File: src/rtl/ltc2311_pkg.sv
// Shared types and sizes for the LTC2311-16 device-side emulator.
package ltc2311_pkg;

    localparam int unsigned LTC2311_DATA_W      = 16;
    localparam int unsigned LTC2311_SYNC_STAGES = 2;
    localparam int unsigned LTC2311_RISE_W      = $clog2(LTC2311_DATA_W + 1);

    typedef enum logic [1:0] {
        IDLE    = 2'd0,
        CONVERT = 2'd1,
        SHIFT   = 2'd2
    } emu_state_t;

endpackage

File: src/rtl/ltc2311_pin_sync.sv
// Two-flop synchronizer plus edge-detect register for one asynchronous serial pin.
// Edge flags are combinational off the registered chain, so the FSM acts on the third clk edge.
module ltc2311_pin_sync
    import ltc2311_pkg::*;
#(
    parameter logic RESET_VAL = 1'b0
) (
    input  logic clk,
    input  logic reset,
    input  logic i_pin,
    output logic o_rise_c,
    output logic o_fall_c
);

    logic [LTC2311_SYNC_STAGES-1:0] r_sync;
    logic                           r_prev;

    always_ff @(posedge clk or posedge reset) begin
        if (reset) begin
            r_sync <= {LTC2311_SYNC_STAGES{RESET_VAL}};
            r_prev <= RESET_VAL;
        end else begin
            r_sync <= {r_sync[LTC2311_SYNC_STAGES-2:0], i_pin};
            r_prev <= r_sync[LTC2311_SYNC_STAGES-1];
        end
    end

    assign o_rise_c = r_sync[LTC2311_SYNC_STAGES-1] & ~r_prev;
    assign o_fall_c = ~r_sync[LTC2311_SYNC_STAGES-1] & r_prev;

endmodule

File: src/rtl/ltc2311_emulator.sv
// Device-side LTC2311-16 model: watches cnv_n/sck, serializes a 16-bit sample on sdo MSB first.
// Optional internal ramp source compiled in with LTC2311_EMU_PATTERN_EN.
module ltc2311_emulator
    import ltc2311_pkg::*;
#(
    parameter int unsigned                CONV_MIN_CYCLES = 12,
    parameter logic [LTC2311_DATA_W-1:0]  RAMP_STEP       = 16'd1
) (
    input  logic                      clk,
    input  logic                      reset,
    input  logic                      cnv_n,
    input  logic                      sck,
    output logic                      sdo,
    input  logic [LTC2311_DATA_W-1:0] sample_in,
    input  logic                      pattern_en,
    output logic                      sample_capture,
    output logic                      frame_done,
    output logic [LTC2311_DATA_W-1:0] conv_count,
    input  logic                      clr_status,
    output logic                      timing_err,
    output logic                      trunc_err
);

    localparam int unsigned TIMER_W = (CONV_MIN_CYCLES > 0) ? $clog2(CONV_MIN_CYCLES + 1) : 1;

    logic w_cnv_rise, w_cnv_fall, w_sck_rise, w_sck_fall;

    ltc2311_pin_sync #(.RESET_VAL(1'b0)) u_cnv_sync (
        .clk      (clk),
        .reset    (reset),
        .i_pin    (cnv_n),
        .o_rise_c (w_cnv_rise),
        .o_fall_c (w_cnv_fall)
    );

    ltc2311_pin_sync #(.RESET_VAL(1'b1)) u_sck_sync (
        .clk      (clk),
        .reset    (reset),
        .i_pin    (sck),
        .o_rise_c (w_sck_rise),
        .o_fall_c (w_sck_fall)
    );

    emu_state_t                r_state, w_state_nx;
    logic [LTC2311_DATA_W-1:0] r_shreg, w_shreg_nx;
    logic                      r_sdo, w_sdo_nx;
    logic [TIMER_W-1:0]        r_timer, w_timer_nx;
    logic [LTC2311_RISE_W-1:0] r_rise_cnt, w_rise_cnt_nx, w_rise_inc;
    logic [LTC2311_DATA_W-1:0] r_conv_count, w_conv_count_nx;
    logic                      r_timing_err, w_timing_err_nx;
    logic                      r_trunc_err, w_trunc_err_nx;
    logic                      r_sample_capture, w_sample_capture_nx;
    logic                      r_frame_done, w_frame_done_nx;
    logic                      w_start;
    logic                      w_timer_short;
    logic [LTC2311_DATA_W-1:0] w_sample;

`ifdef LTC2311_EMU_PATTERN_EN
    logic [LTC2311_DATA_W-1:0] r_ramp;

    // Ramp advances only when it was the value handed to the master.
    always_ff @(posedge clk or posedge reset) begin
        if (reset) begin
            r_ramp <= '0;
        end else if (w_start && pattern_en) begin
            r_ramp <= r_ramp + RAMP_STEP;
        end
    end

    assign w_sample = pattern_en ? r_ramp : sample_in;
`else
    logic w_unused_cfg;
    assign w_unused_cfg = pattern_en ^ (^RAMP_STEP);
    assign w_sample     = sample_in;
`endif

    assign w_timer_short = (r_timer < TIMER_W'(CONV_MIN_CYCLES));
    assign w_rise_inc    = r_rise_cnt + LTC2311_RISE_W'(1);

    always_ff @(posedge clk or posedge reset) begin
        if (reset) begin
            r_state          <= IDLE;
            r_shreg          <= '0;
            r_sdo            <= 1'b0;
            r_timer          <= '0;
            r_rise_cnt       <= '0;
            r_conv_count     <= '0;
            r_timing_err     <= 1'b0;
            r_trunc_err      <= 1'b0;
            r_sample_capture <= 1'b0;
            r_frame_done     <= 1'b0;
        end else begin
            r_state          <= w_state_nx;
            r_shreg          <= w_shreg_nx;
            r_sdo            <= w_sdo_nx;
            r_timer          <= w_timer_nx;
            r_rise_cnt       <= w_rise_cnt_nx;
            r_conv_count     <= w_conv_count_nx;
            r_timing_err     <= w_timing_err_nx;
            r_trunc_err      <= w_trunc_err_nx;
            r_sample_capture <= w_sample_capture_nx;
            r_frame_done     <= w_frame_done_nx;
        end
    end

    // Next-state logic; cnv events are examined before sck events, flag sets override clr_status.
    always_comb begin
        w_state_nx          = r_state;
        w_shreg_nx          = r_shreg;
        w_sdo_nx            = r_sdo;
        w_timer_nx          = r_timer;
        w_rise_cnt_nx       = r_rise_cnt;
        w_conv_count_nx     = r_conv_count;
        w_timing_err_nx     = r_timing_err & ~clr_status;
        w_trunc_err_nx      = r_trunc_err & ~clr_status;
        w_sample_capture_nx = 1'b0;
        w_frame_done_nx     = 1'b0;
        w_start             = 1'b0;

        case (r_state)
            IDLE: begin
                w_sdo_nx = 1'b0;
                w_start  = w_cnv_rise;
            end
            CONVERT: begin
                w_sdo_nx = 1'b0;
                if (w_timer_short) begin
                    w_timer_nx = r_timer + TIMER_W'(1);
                end
                if (w_cnv_fall) begin
                    if (w_timer_short) begin
                        w_timing_err_nx = 1'b1;
                    end
                    w_sdo_nx      = r_shreg[LTC2311_DATA_W-1];
                    w_shreg_nx    = {r_shreg[LTC2311_DATA_W-2:0], 1'b0};
                    w_rise_cnt_nx = '0;
                    w_state_nx    = SHIFT;
                end
            end
            SHIFT: begin
                if (w_cnv_rise) begin
                    w_trunc_err_nx = 1'b1;
                    w_start        = 1'b1;
                end else if (w_sck_fall) begin
                    // Zero fill makes sdo read 0 once bit 0 has gone out.
                    w_sdo_nx   = r_shreg[LTC2311_DATA_W-1];
                    w_shreg_nx = {r_shreg[LTC2311_DATA_W-2:0], 1'b0};
                end else if (w_sck_rise) begin
                    w_rise_cnt_nx = w_rise_inc;
                    if (w_rise_inc == LTC2311_RISE_W'(LTC2311_DATA_W)) begin
                        w_frame_done_nx = 1'b1;
                        w_sdo_nx        = 1'b0;
                        w_state_nx      = IDLE;
                    end
                end
            end
            default: begin
                w_sdo_nx   = 1'b0;
                w_state_nx = IDLE;
            end
        endcase

        if (w_start) begin
            w_shreg_nx          = w_sample;
            w_sample_capture_nx = 1'b1;
            w_conv_count_nx     = r_conv_count + LTC2311_DATA_W'(1);
            w_timer_nx          = '0;
            w_sdo_nx            = 1'b0;
            w_state_nx          = CONVERT;
        end
    end

    assign sdo            = r_sdo;
    assign sample_capture = r_sample_capture;
    assign frame_done     = r_frame_done;
    assign conv_count     = r_conv_count;
    assign timing_err     = r_timing_err;
    assign trunc_err      = r_trunc_err;

endmodule

File: config.mk
export PLATFORM = ihp-sg13g2
export DESIGN_NAME = ltc2311_emulator
export DESIGN_NICKNAME = d
export VERILOG_FILES = /design/src/rtl/ltc2311_pkg.sv /design/src/rtl/ltc2311_pin_sync.sv /design/src/rtl/ltc2311_emulator.sv
export SDC_FILE = /design/constraint.sdc
export NUM_CORES = 1
export LEC_CHECK = 0
export ABC_AREA = 1
export CORE_UTILIZATION = 55
export CTS_BUF_LIST = sg13g2_buf_4 sg13g2_buf_8 sg13g2_buf_16
export DETAILED_ROUTE_END_ITERATION = 10
export DONT_BUFFER_PORTS = 1
export PLACE_DENSITY_LB_ADDON = 0.15
export SYNTH_ARGS = -nofsm -noshare
export SYNTH_HDL_FRONTEND = slang
export SYNTH_SLANG_ARGS = --single-unit
File: constraint.sdc
create_clock -name clk -period 2.6 [get_ports clk]
set_input_delay 0.39 -clock clk [delete_from_list [all_inputs] [get_ports clk]]
set_output_delay 0.39 -clock clk [all_outputs]
set_load 0.02 [all_outputs]
==> results of run 1 <==
per-stage QoR:
step | cell area, sq um | setup slack [ns] | power, uW
after floorplan | 4300 | 1.06 | 1710
after global placement | 4380 | 1.20 | 1770
after detailed placement | 4380 | 1.16 | 1780
after CTS | 4520 | 1.16 | 2080
after global routing | 4520 | 0.960 | 2170
final | 4520 | 1.17 | 2050
placed cells by master, fill, tap and decap left out:
cell,synthesis,final
a21o_1,2,2
a21oi_1,27,27
a221oi_1,1,1
buf_1,8,18
buf_4,0,9
dfrbpq_1,54,54
inv_1,30,32
nand2_1,26,26
nand2b_1,12,12
nand3_1,7,7
nand3b_1,1,1
nand4_1,3,3
nor2_1,35,35
nor2b_1,6,6
nor3_1,3,3
nor3_2,2,2
nor4_1,1,1
nor4_2,1,1
o21ai_1,19,19
or3_1,1,1
xnor2_1,8,8
xor2_1,3,3
cell type report:
| cell class | instances | area, sq um | share of cell area, % |
|---|---|---|---|
| Clock buffer | 9 | 131 | 2.89 |
| Clock inverter | 2 | 10.9 | 0.241 |
| Inverter | 30 | 163 | 3.61 |
| Multi-Input combinational cell | 158 | 1440 | 31.8 |
| Sequential cell | 54 | 2650 | 58.6 |
| Timing Repair Buffer | 18 | 131 | 2.89 |
logic make-up (layout without fill, tap and decap cells):
logic type / after synthesis / count (layout) / synth area share [%]
AO/OA/AOI/OAI: 49 / 49 / 10.6
XOR/XNOR: 11 / 11 / 3.71
buffers and inverters: 38 / 59 / 5.14
flip-flops: 54 / 54 / 61.5
AND/OR/NAND/NOR: 98 / 98 / 19.1
layer usage:
| layer | share of wire, % | up-vias |
|---|---|---|
| Metal1 | - | 890 |
| Metal2 | 56 | 656 |
| Metal3 | 42 | 17 |
| Metal4 | 1.9 | 0 |
| Metal5 | 0 | - |
power by group through the flow:
stage / clock network (uW) / logic, uW / registers (uW)
finish: 290 / 265 / 1500
global placement: 0 / 260 / 1510
floorplan: 0 / 219 / 1490
detailed placement: 0 / 267 / 1520
global route: 338 / 312 / 1520
CTS: 305 / 268 / 1500
worst max-delay path by stage:
stage,start,to,slack [ns],cells past startpoint
after floorplan,reset,conv_count[0]$_DFFE_PP0P_,1.06,1
after global placement,u_cnv_sync.r_sync[1]$_DFF_PP0_,r_shreg[6]$_DFFE_PP0P_,1.20,9
after detailed placement,u_cnv_sync.r_sync[1]$_DFF_PP0_,r_shreg[5]$_DFFE_PP0P_,1.16,9
after CTS,u_cnv_sync.r_sync[1]$_DFF_PP0_,r_shreg[7]$_DFFE_PP0P_,1.16,9
after global routing,u_cnv_sync.r_sync[1]$_DFF_PP0_,r_shreg[7]$_DFFE_PP0P_,0.96,9
final,u_cnv_sync.r_sync[1]$_DFF_PP0_,r_shreg[6]$_DFFE_PP0P_,1.17,9
flip-flops by register name (all words and copies together) (netlist names), 2 cells and up:
name / count
u_cnv_sync.r_sync: 2
r_shreg: 16
r_state: 2
conv_count: 16
r_timer: 4
u_sck_sync.r_sync: 2
r_rise_cnt: 5
worst max-delay path: stages (launching register included):
cell and delay (ns):
dfrbpq_1 0.19, inv_1 0.06, nor3_2 0.16, buf_1 0.17, buf_1 0.15, buf_1 0.17, buf_1 0.19, nand2b_1 0.09
o21ai_1 0.05, a21oi_1 0.07
==> qor.csv, run 1 <==
stage;metric;value;unit
drt;Vias;1563;
clocking;Worst-path clk slew;0.05;ns
global_routing;number of global-route vias before repair;1601;
synth;leading area contributor after synthesis;dfrbpq_1;
finish;nets@finish;293;
die;Tapcells;0;
min_path;HP Start;cnv_n;
drt;Metal4 WL;110;microns
global_routing;Global Route Metal2 Usage;14.7;%
sta;max-slew violation count;0;
sta;setup violators final;0;
power_and_ir_drop;Pint;1630;uW
drt;WL/cell;21.3;microns
synth;Syn Std Cell Area;4300;sq um
die;Rows;23;
synth;sequential area share after synthesis;61.5;%
clocking;Post-CTS Hold Fix Bufs;0;
finish;Finished Core Util;59.2;%
clocking;post-CTS setup buffer count;0;
sta;max_slew headroom;88.3;%
die;Core ar.;7640;sq um
synth;Synth top area share;61.5;%
min_path;class of the worst hold path;in2reg;
clocking;Max Root-Sink Buffers;2;
finish;P&R area growth vs syn;4.97;%
global_routing;GR peak layer;Metal2;
die;DIE WIDTH;123;microns
outcome;status;finished clean;
critical_path;Reg-to-Reg End;r_shreg[6]$_DFFE_PP0P_;
critical_path;cells on worst reg2reg path;9;
synth;Synthesized Nets;272;
global_routing;initial antenna violation count;0;
global_routing;Tot GR Track Use;5.55;%
sta;fmax;698;MHz
power_and_ir_drop;Sw Share;20.6;%
finish;fillcell total;409;
place;port bufs;0;
global_routing;grt Metal3 use;8.29;%
clocking;Resize count post-CTS;0;
drt;Iter 0 DRT Violations;90;
finish;share of cells above drive strength 1;4.43;%
finish;Finished Layout Cells;271;
place;# placed instances;260;
sta;hold_ws;0.190;ns
critical_path;flop-to-flop setup slack;1.17;ns
clocking;CTS tree;done;
clocking;Skew-Pair Late Insertion Delay;0.23;ns
sta;Worst Max-Slew Pin Slew;0.294;ns
sta;setup_tns;0;ns
global_routing;grt ovf;0;
global_routing;Metal4 Use GR;0;%
die;die height;123;microns
power_and_ir_drop;Logic pwr share;12.9;%
synth;Area contributors post-synth;dfrbpq_1 61%, nor2_1 5.9%, a21oi_1 5.7%;
drt;WL Metal3;2440;microns
synth;cell count after synthesis;250;
critical_path;Critical Path RT;2.70;ns
critical_path;Worst Path Arrival;1.54;ns
synth;most frequent cell after synthesis;dfrbpq_1;
power_and_ir_drop;power share of the sequential group;73.0;%
synth;Synth Area per Inst;17.2;sq um
clocking;CTS Sinks;54;
min_path;hold path cells;0;
finish;Diodes inserted;0;
synth;Distinct cells, synth;21;
power_and_ir_drop;Leakage;0.213;uW
global_routing;global-route wire length before repair;9570;microns
global_routing;largest net degree at the start of global routing;9;
die;die area;15200;sq um
critical_path;critical path capture point type;flip-flop;
power_and_ir_drop;P_sw;422;uW
sta;Final Hold Fails;0;
place;GP Congestion;0.498;
clocking;H-tree levels;3;
die;Starting Density;56.4;%
power_and_ir_drop;maximum VDD drop;1.77;mV
critical_path;CP Max Fanout;8;
power_and_ir_drop;clock power share;14.1;%
clocking;TritonCTS Buffers;9;
synth;main flop type after synthesis;dfrbpq_1;
synth;Yosys warnings;1;
synth;synthesis-stage register bit count;54;
min_path;Hold EP;u_cnv_sync.r_sync[0]$_DFF_PP0_;
drt;DR pass1 iterations;4;
critical_path;Critical Path Start Type;flip-flop;
critical_path;worst setup path class;reg2reg;
die;Ports;43;
sta;Final Critical Period;1.43;ns
sta;fin crit share;55.1;%
drt;vias per inst;5.77;
power_and_ir_drop;cell area power density;454;nW/um^2
drt;DRC Markers;0;
synth;Post-synth top cells;54 x dfrbpq_1, 35 x nor2_1, 30 x inv_1;
sta;RSZ-0062 raised after global routing;no;
clocking;CTS Root Cell;buf_4;
sta;Final Skew;0.00279;ns
drt;WL final;5780;microns
flow_run;Max Cap Viol;0;
critical_path;R2R Path Start;u_cnv_sync.r_sync[1]$_DFF_PP0_;
sta;max-fanout violation count;0;
drt;post-route ant nets;0;
place;HPWL Detailed;4540;microns
drt;Metal2 wire length;3230;microns
(Power assumes the default switching activity.)
==> run 2, diff against run 1 <==
Clock period 2.6 ns to 1.28 ns, I/O delays scaled along.
==> run 2 against run 1 <==
Compared with the run above:
- clock power rose by 110%
- clock-buffer cell count is the same
- cell count rose by 7.7%
- hold slack worse by 0.15 ns
- non-clock buffer count is 21 higher
- first-iteration DRC count down 37%
- core utilization is 2.8 points higher
- via count increased by 7.0%
- sequential power grew 97%
- clock skew is 0.0017 ns higher
- die area unchanged
- critical endpoint is now conv_count[13]$_DFFE_PP0P_
==> qor.csv, run 2 (synthesis gave the netlist of run 1 again) <==
stage;metric;value;unit
outcome;status;finished clean;
sta;fin crit share;91.1;%
sta;hold_ws;0.0396;ns
drt;Metal2 wire length;3440;microns
power_and_ir_drop;power share of the sequential group;69.2;%
die;Core ar.;7640;sq um
drt;DR pass1 iterations;4;
finish;highest-count cells in the layout ignoring fill and taps;54 x dfrbpq_1, 35 x nor2_1, 31 x inv_1, 29 x buf_1, 27 x a21oi_1;
die;Starting Density;56.4;%
clocking;CTS Sinks;54;
sta;setup violators final;0;
die;Tapcells;0;
power_and_ir_drop;Leakage;0.202;uW
critical_path;critical path capture point type;flip-flop;
finish;share of cells above drive strength 1;7.19;%
power_and_ir_drop;Logic pwr share;16.8;%
min_path;class of the worst hold path;in2reg;
drt;vias per inst;5.73;
die;Rows;23;
place;GP Congestion;0.497;
die;Ports;43;
power_and_ir_drop;Final Power;4280;uW
finish;P&R area growth vs syn;9.91;%
flow_run;Max Cap Viol;0;
power_and_ir_drop;maximum VDD drop;5.96;mV
finish;most common cell after layout, fill and taps aside;dfrbpq_1;
drt;Iter 0 DRT Violations;57;
die;die height;123;microns
global_routing;largest net degree at the start of global routing;9;
critical_path;Critical path buffers and inverters;2;
critical_path;Worst Path Arrival;1.28;ns
sta;Final Critical Period;1.17;ns
sta;Final Hold Fails;0;
critical_path;critical path's slowest cell;nand3_1;
clocking;H-tree levels;3;
sta;Worst Max-Slew Pin Slew;0.224;ns
sta;setup_tns;0;ns
sta;fmax;858;MHz
critical_path;CP Max Fanout;5;
global_routing;global-route wire length before repair;10100;microns
power_and_ir_drop;P_sw;903;uW
critical_path;Critical Path RT;1.40;ns
global_routing;grt ovf;0;
clocking;CTS Root Cell;buf_4;
place;port bufs;0;
critical_path;crit path cell chain;inv_1 > nor3_2 > nand3_1 > buf_1 > nor4_2 > nand2_1 > xnor2_1;
drt;highest metal used;Metal5;
clocking;Worst-path clk slew;0.05;ns
finish;Diodes inserted;0;
critical_path;crit-path leading delay family;simple AND/OR/NAND/NOR gates;
power_and_ir_drop;Pint;3370;uW
sta;Final Skew;0.00451;ns
clocking;Max Root-Sink Buffers;2;
place;HPWL Detailed;4850;microns
drt;Metal4 WL;81;microns
drt;post-route ant nets;0;
power_and_ir_drop;Sw Share;21.1;%
finish;Finished Core Util;61.9;%
drt;WL Metal3;2720;microns
drt;DRC Markers;0;
clocking;TritonCTS Buffers;9;
global_routing;Tot GR Track Use;5.90;%
drt;WL/cell;21.4;microns
place;Post-DP Area;4530;sq um
sta;RSZ-0062 raised after global routing;no;
power_and_ir_drop;cell area power density;904;nW/um^2
critical_path;Critical Path Start Type;flip-flop;
critical_path;worst stage delay on the critical path;0.23;ns
power_and_ir_drop;clock power share;14.0;%
clocking;Skew-Pair Late Insertion Delay;0.24;ns
finish;nets@finish;314;
sta;max-fanout violation count;0;
sta;max_slew headroom;91.1;%
clocking;CTS tree;done;
finish;Finished Cell Area;4730;sq um
drt;Vias;1672;
global_routing;number of global-route vias before repair;1709;
die;die area;15200;sq um
global_routing;initial antenna violation count;0;
finish;fillcell total;405;
critical_path;worst setup path class;reg2reg;
drt;WL final;6250;microns
sta;max-slew violation count;0;
die;DIE WIDTH;123;microns
## run 2: repair_timing
action	4_1_cts	5_1_grt
setup buffers	0	3
resized for setup	0	1
endpoints found under the hold margin	2	0
setup endpoints to repair	0	12
hold buffers	2	0
## run 2: worst paths after layout
check	from	end	slack, ns	cells past startpoint
setup / recovery	u_cnv_sync.r_sync[1]$_DFF_PP0_	conv_count[13]$_DFFE_PP0P_	0.11	7
hold / removal	clr_status	trunc_err$_DFF_PP0_	0.04	1
setup reg to reg	u_cnv_sync.r_sync[1]$_DFF_PP0_	conv_count[13]$_DFFE_PP0P_	0.11	7
hold reg to reg	u_cnv_sync.r_sync[0]$_DFF_PP0_	u_cnv_sync.r_sync[1]$_DFF_PP0_	0.20	0
max in group asynchronous	reset	r_rise_cnt[2]$_DFFE_PP0P_	0.78	3
min in group asynchronous	reset	r_state[0]$_DFFE_PP0P_	0.24	2
## run 2: area by class of cell
| type | count | area [sq um] | area share [%] |
|---|---|---|---|
| clock buffer | 9 | 131 | 2.76 |
| clock inverter | 2 | 10.9 | 0.230 |
| inverter | 30 | 165 | 3.49 |
| multi-input combinational | 158 | 1440 | 30.4 |
| sequential | 54 | 2650 | 55.9 |
| timing repair buffer | 39 | 341 | 7.21 |
## run 2: through the flow
step,worst slack [ns],std cells
2_1_floorplan,0.180,250
3_3_place_gp,0.114,276
3_5_place_dp,0.0808,276
4_1_cts,0.0611,289
5_1_grt,0.00670,292
6_report,0.114,292
## run 2: routing by layer
layer	vias to the layer above	track usage, %
Metal3	18	9.27
Metal2	721	15.1
Metal5	-	0
Metal1	931	-
Metal4	2	0
## run 2: power by group through the flow
stage	clock network (uW)	registers, uW	logic (uW)
after global routing	686	2980	820
after global placement	0	2980	680
final	600	2960	719
after detailed placement	0	2990	706
after floorplan	0	3020	446
after CTS	622	2960	715
==> run 3, diff against run 2 <==
==> constraint.sdc (replaced) <==
create_clock -name clk -period 1.28 [get_ports clk]
set_input_delay 0.192 -clock clk [delete_from_list [all_inputs] [get_ports clk]]
set_output_delay 0.192 -clock clk [all_outputs]
set_load 0.005 [all_outputs]
==> run 3 against run 2 <==
Compared with the run above:
- design area is 2.2% lower
- fmax grew 2.4%
- die area is the same
- critical path depth fell by 1
- clock power fell by 1%
- total power shrank 2.6%
- global-route usage is 0.30 points lower
- clock skew is 0.0012 ns lower
- hold slack better by 0.0069 ns
- routed wire length is 4.7% lower
- sequential share of layout area up 1.3 points
==> qor.csv, run 3 (synthesis gave the netlist of run 1 again) <==
stage;metric;value;unit
outcome;status;finished clean;
global_routing;global-route wire length before repair;9730;microns
power_and_ir_drop;Sw Share;19.8;%
critical_path;Critical path buffers and inverters;1;
power_and_ir_drop;Logic pwr share;14.4;%
global_routing;largest net degree at the start of global routing;9;
clocking;CTS Sinks;54;
power_and_ir_drop;maximum VDD drop;8.45;mV
clocking;Worst-path clk slew;0.05;ns
drt;Metal2 wire length;3250;microns
global_routing;initial antenna violation count;0;
critical_path;cells on worst reg2reg path;6;
sta;RSZ-0062 raised after global routing;no;
drt;Iter 0 DRT Violations;79;
min_path;class of the worst hold path;in2reg;
die;Tapcells;0;
die;Starting Density;56.4;%
global_routing;number of global-route vias before repair;1702;
place;# placed instances;267;
power_and_ir_drop;cell area power density;900;nW/um^2
critical_path;flop-to-flop setup slack;0.14;ns
critical_path;worst stage delay on the critical path;0.23;ns
sta;Worst Max-Slew Pin Slew;0.229;ns
drt;DRC Markers;0;
power_and_ir_drop;Leakage;0.208;uW
finish;nets@finish;302;
critical_path;crit-path leading delay family;simple AND/OR/NAND/NOR gates;
sta;setup_tns;0;ns
critical_path;Critical Path Start Type;flip-flop;
sta;Final Hold Fails;0;
sta;max-fanout violation count;0;
finish;share of cells above drive strength 1;6.43;%
sta;max-slew violation count;0;
critical_path;Critical Path RT;1.38;ns
sta;fin crit share;89.0;%
sta;max_slew headroom;90.9;%
die;Core ar.;7640;sq um
die;Rows;23;
sta;Final Critical Period;1.14;ns
flow_run;Max Cap Viol;0;
critical_path;worst setup path class;reg2reg;
critical_path;Worst Path Arrival;1.24;ns
critical_path;Worst Setup SP;u_cnv_sync.r_sync[1]$_DFF_PP0_;
drt;vias per inst;5.71;
finish;P&R area growth vs syn;7.50;%
power_and_ir_drop;clock power share;14.2;%
drt;Metal4 WL;59;microns
critical_path;R2R Path Start;u_cnv_sync.r_sync[1]$_DFF_PP0_;
finish;most common cell after layout, fill and taps aside;dfrbpq_1;
clocking;H-tree levels;3;
drt;post-route ant nets;0;
finish;fillcell total;403;
critical_path;critical path capture point type;flip-flop;
clocking;CTS tree;done;
finish;highest-count cells in the layout ignoring fill and taps;54 x dfrbpq_1, 35 x nor2_1, 31 x inv_1, 27 x a21oi_1, 26 x nand2_1;
finish;Diodes inserted;0;
die;die height;123;microns
clocking;Skew-Pair Late Insertion Delay;0.22;ns
critical_path;CP Max Fanout;4;
drt;WL Metal3;2640;microns
critical_path;critical path's slowest cell;nand3_1;
sta;fmax;878;MHz
drt;highest metal used;Metal4;
place;HPWL Detailed;4630;microns
critical_path;Worst Setup EP;conv_count[15]$_DFFE_PP0P_;
power_and_ir_drop;power share of the sequential group;71.4;%
power_and_ir_drop;Pint;3340;uW
sta;Final Skew;0.00335;ns
power_and_ir_drop;P_sw;825;uW
global_routing;grt ovf;0;
drt;WL/cell;21.3;microns
critical_path;Reg-to-Reg End;conv_count[15]$_DFFE_PP0P_;
clocking;CTS Root Cell;buf_4;
finish;Finished Layout Cells;280;
sta;setup violators final;0;
die;die area;15200;sq um
die;Ports;43;
drt;Vias;1599;
critical_path;crit path cell chain;inv_1 > nor3_2 > nand3_1 > nor4_1 > nand4_1 > nand2_1;
critical_path;Levels on crit path;6;
drt;DR pass1 iterations;4;
global_routing;Tot GR Track Use;5.61;%
place;GP Congestion;0.495;
place;port bufs;0;
die;DIE WIDTH;123;microns
clocking;TritonCTS Buffers;9;
clocking;Max Root-Sink Buffers;2;
drt;WL final;5960;microns
==> run 3: changes by cell type in the layout (fill, tap and decap cells not counted), sizes merged <==
cell / delta
buf: -12
==> run 3: per-layer routing <==
| layer | track usage (%) | vias up |
|---|---|---|
| Metal1 | - | 904 |
| Metal2 | 14.4 | 689 |
| Metal3 | 8.72 | 6 |
| Metal4 | 0 | 0 |
| Metal5 | 0 | - |
==> run 3: timing repair <==
action,CTS,global route
resized for setup,0,2
setup buffers,0,0
endpoints found under the hold margin,1,1
setup endpoints to repair,0,2
hold buffers,1,1
==> run 3: cell type report <==
| type | instances | area (sq um) | share of cell area, % |
|---|---|---|---|
| clock buffer | 9 | 131 | 2.82 |
| clock inverter | 2 | 10.9 | 0.235 |
| inverter | 30 | 165 | 3.57 |
| multi-input combinational | 158 | 1440 | 31.1 |
| sequential | 54 | 2650 | 57.2 |
| timing repair buffer | 27 | 238 | 5.14 |
==> run 3: power by group through the flow <==
stage	clock network [uW]	logic, uW	registers [uW]
2_1_floorplan	0	446	2970
3_3_place_gp	0	577	3010
3_5_place_dp	0	588	3020
4_1_cts	617	600	2990
5_1_grt	670	694	3010
6_report	591	598	2980
==> run 3: worst min path at each step <==
stage                     slack [ns]                              to                           start  depth (start not counted)
after floorplan                 0.18  u_cnv_sync.r_sync[1]$_DFF_PP0_  u_cnv_sync.r_sync[0]$_DFF_PP0_                          0
after global placement          0.18  u_sck_sync.r_sync[1]$_DFF_PP1_  u_sck_sync.r_sync[0]$_DFF_PP1_                          0
after detailed placement        0.18  u_sck_sync.r_sync[1]$_DFF_PP1_  u_sck_sync.r_sync[0]$_DFF_PP1_                          0
after CTS                      0.003  u_sck_sync.r_sync[0]$_DFF_PP1_                             sck                          1
after global routing            0.02             trunc_err$_DFF_PP0_                      clr_status                          1
final                           0.05             trunc_err$_DFF_PP0_                      clr_status                          1
==> run 3: metrics by stage <==
step | utilization, % | instance area [sq um] | hold slack [ns] | total power, uW | worst slack, ns
finish | 60.6 | 4630 | 0.0466 | 4170 | 0.141
floorplan | - | 4310 | 0.184 | 3410 | 0.236
detailed placement | 58.3 | 4450 | 0.184 | 3610 | 0.114
global route | 60.6 | 4630 | 0.0249 | 4380 | 0.0165
global placement | 58.3 | 4450 | 0.184 | 3580 | 0.147
CTS | 60.3 | 4610 | 0.00265 | 4200 | 0.0962
==> run 3: worst register-to-register path, stage by stage (launching register included) <==
cell and delay, ns:
dfrbpq_1 0.19, inv_1 0.06, nor3_2 0.13, nand3_1 0.23, nor4_1 0.23, nand4_1 0.13
nand2_1 0.05
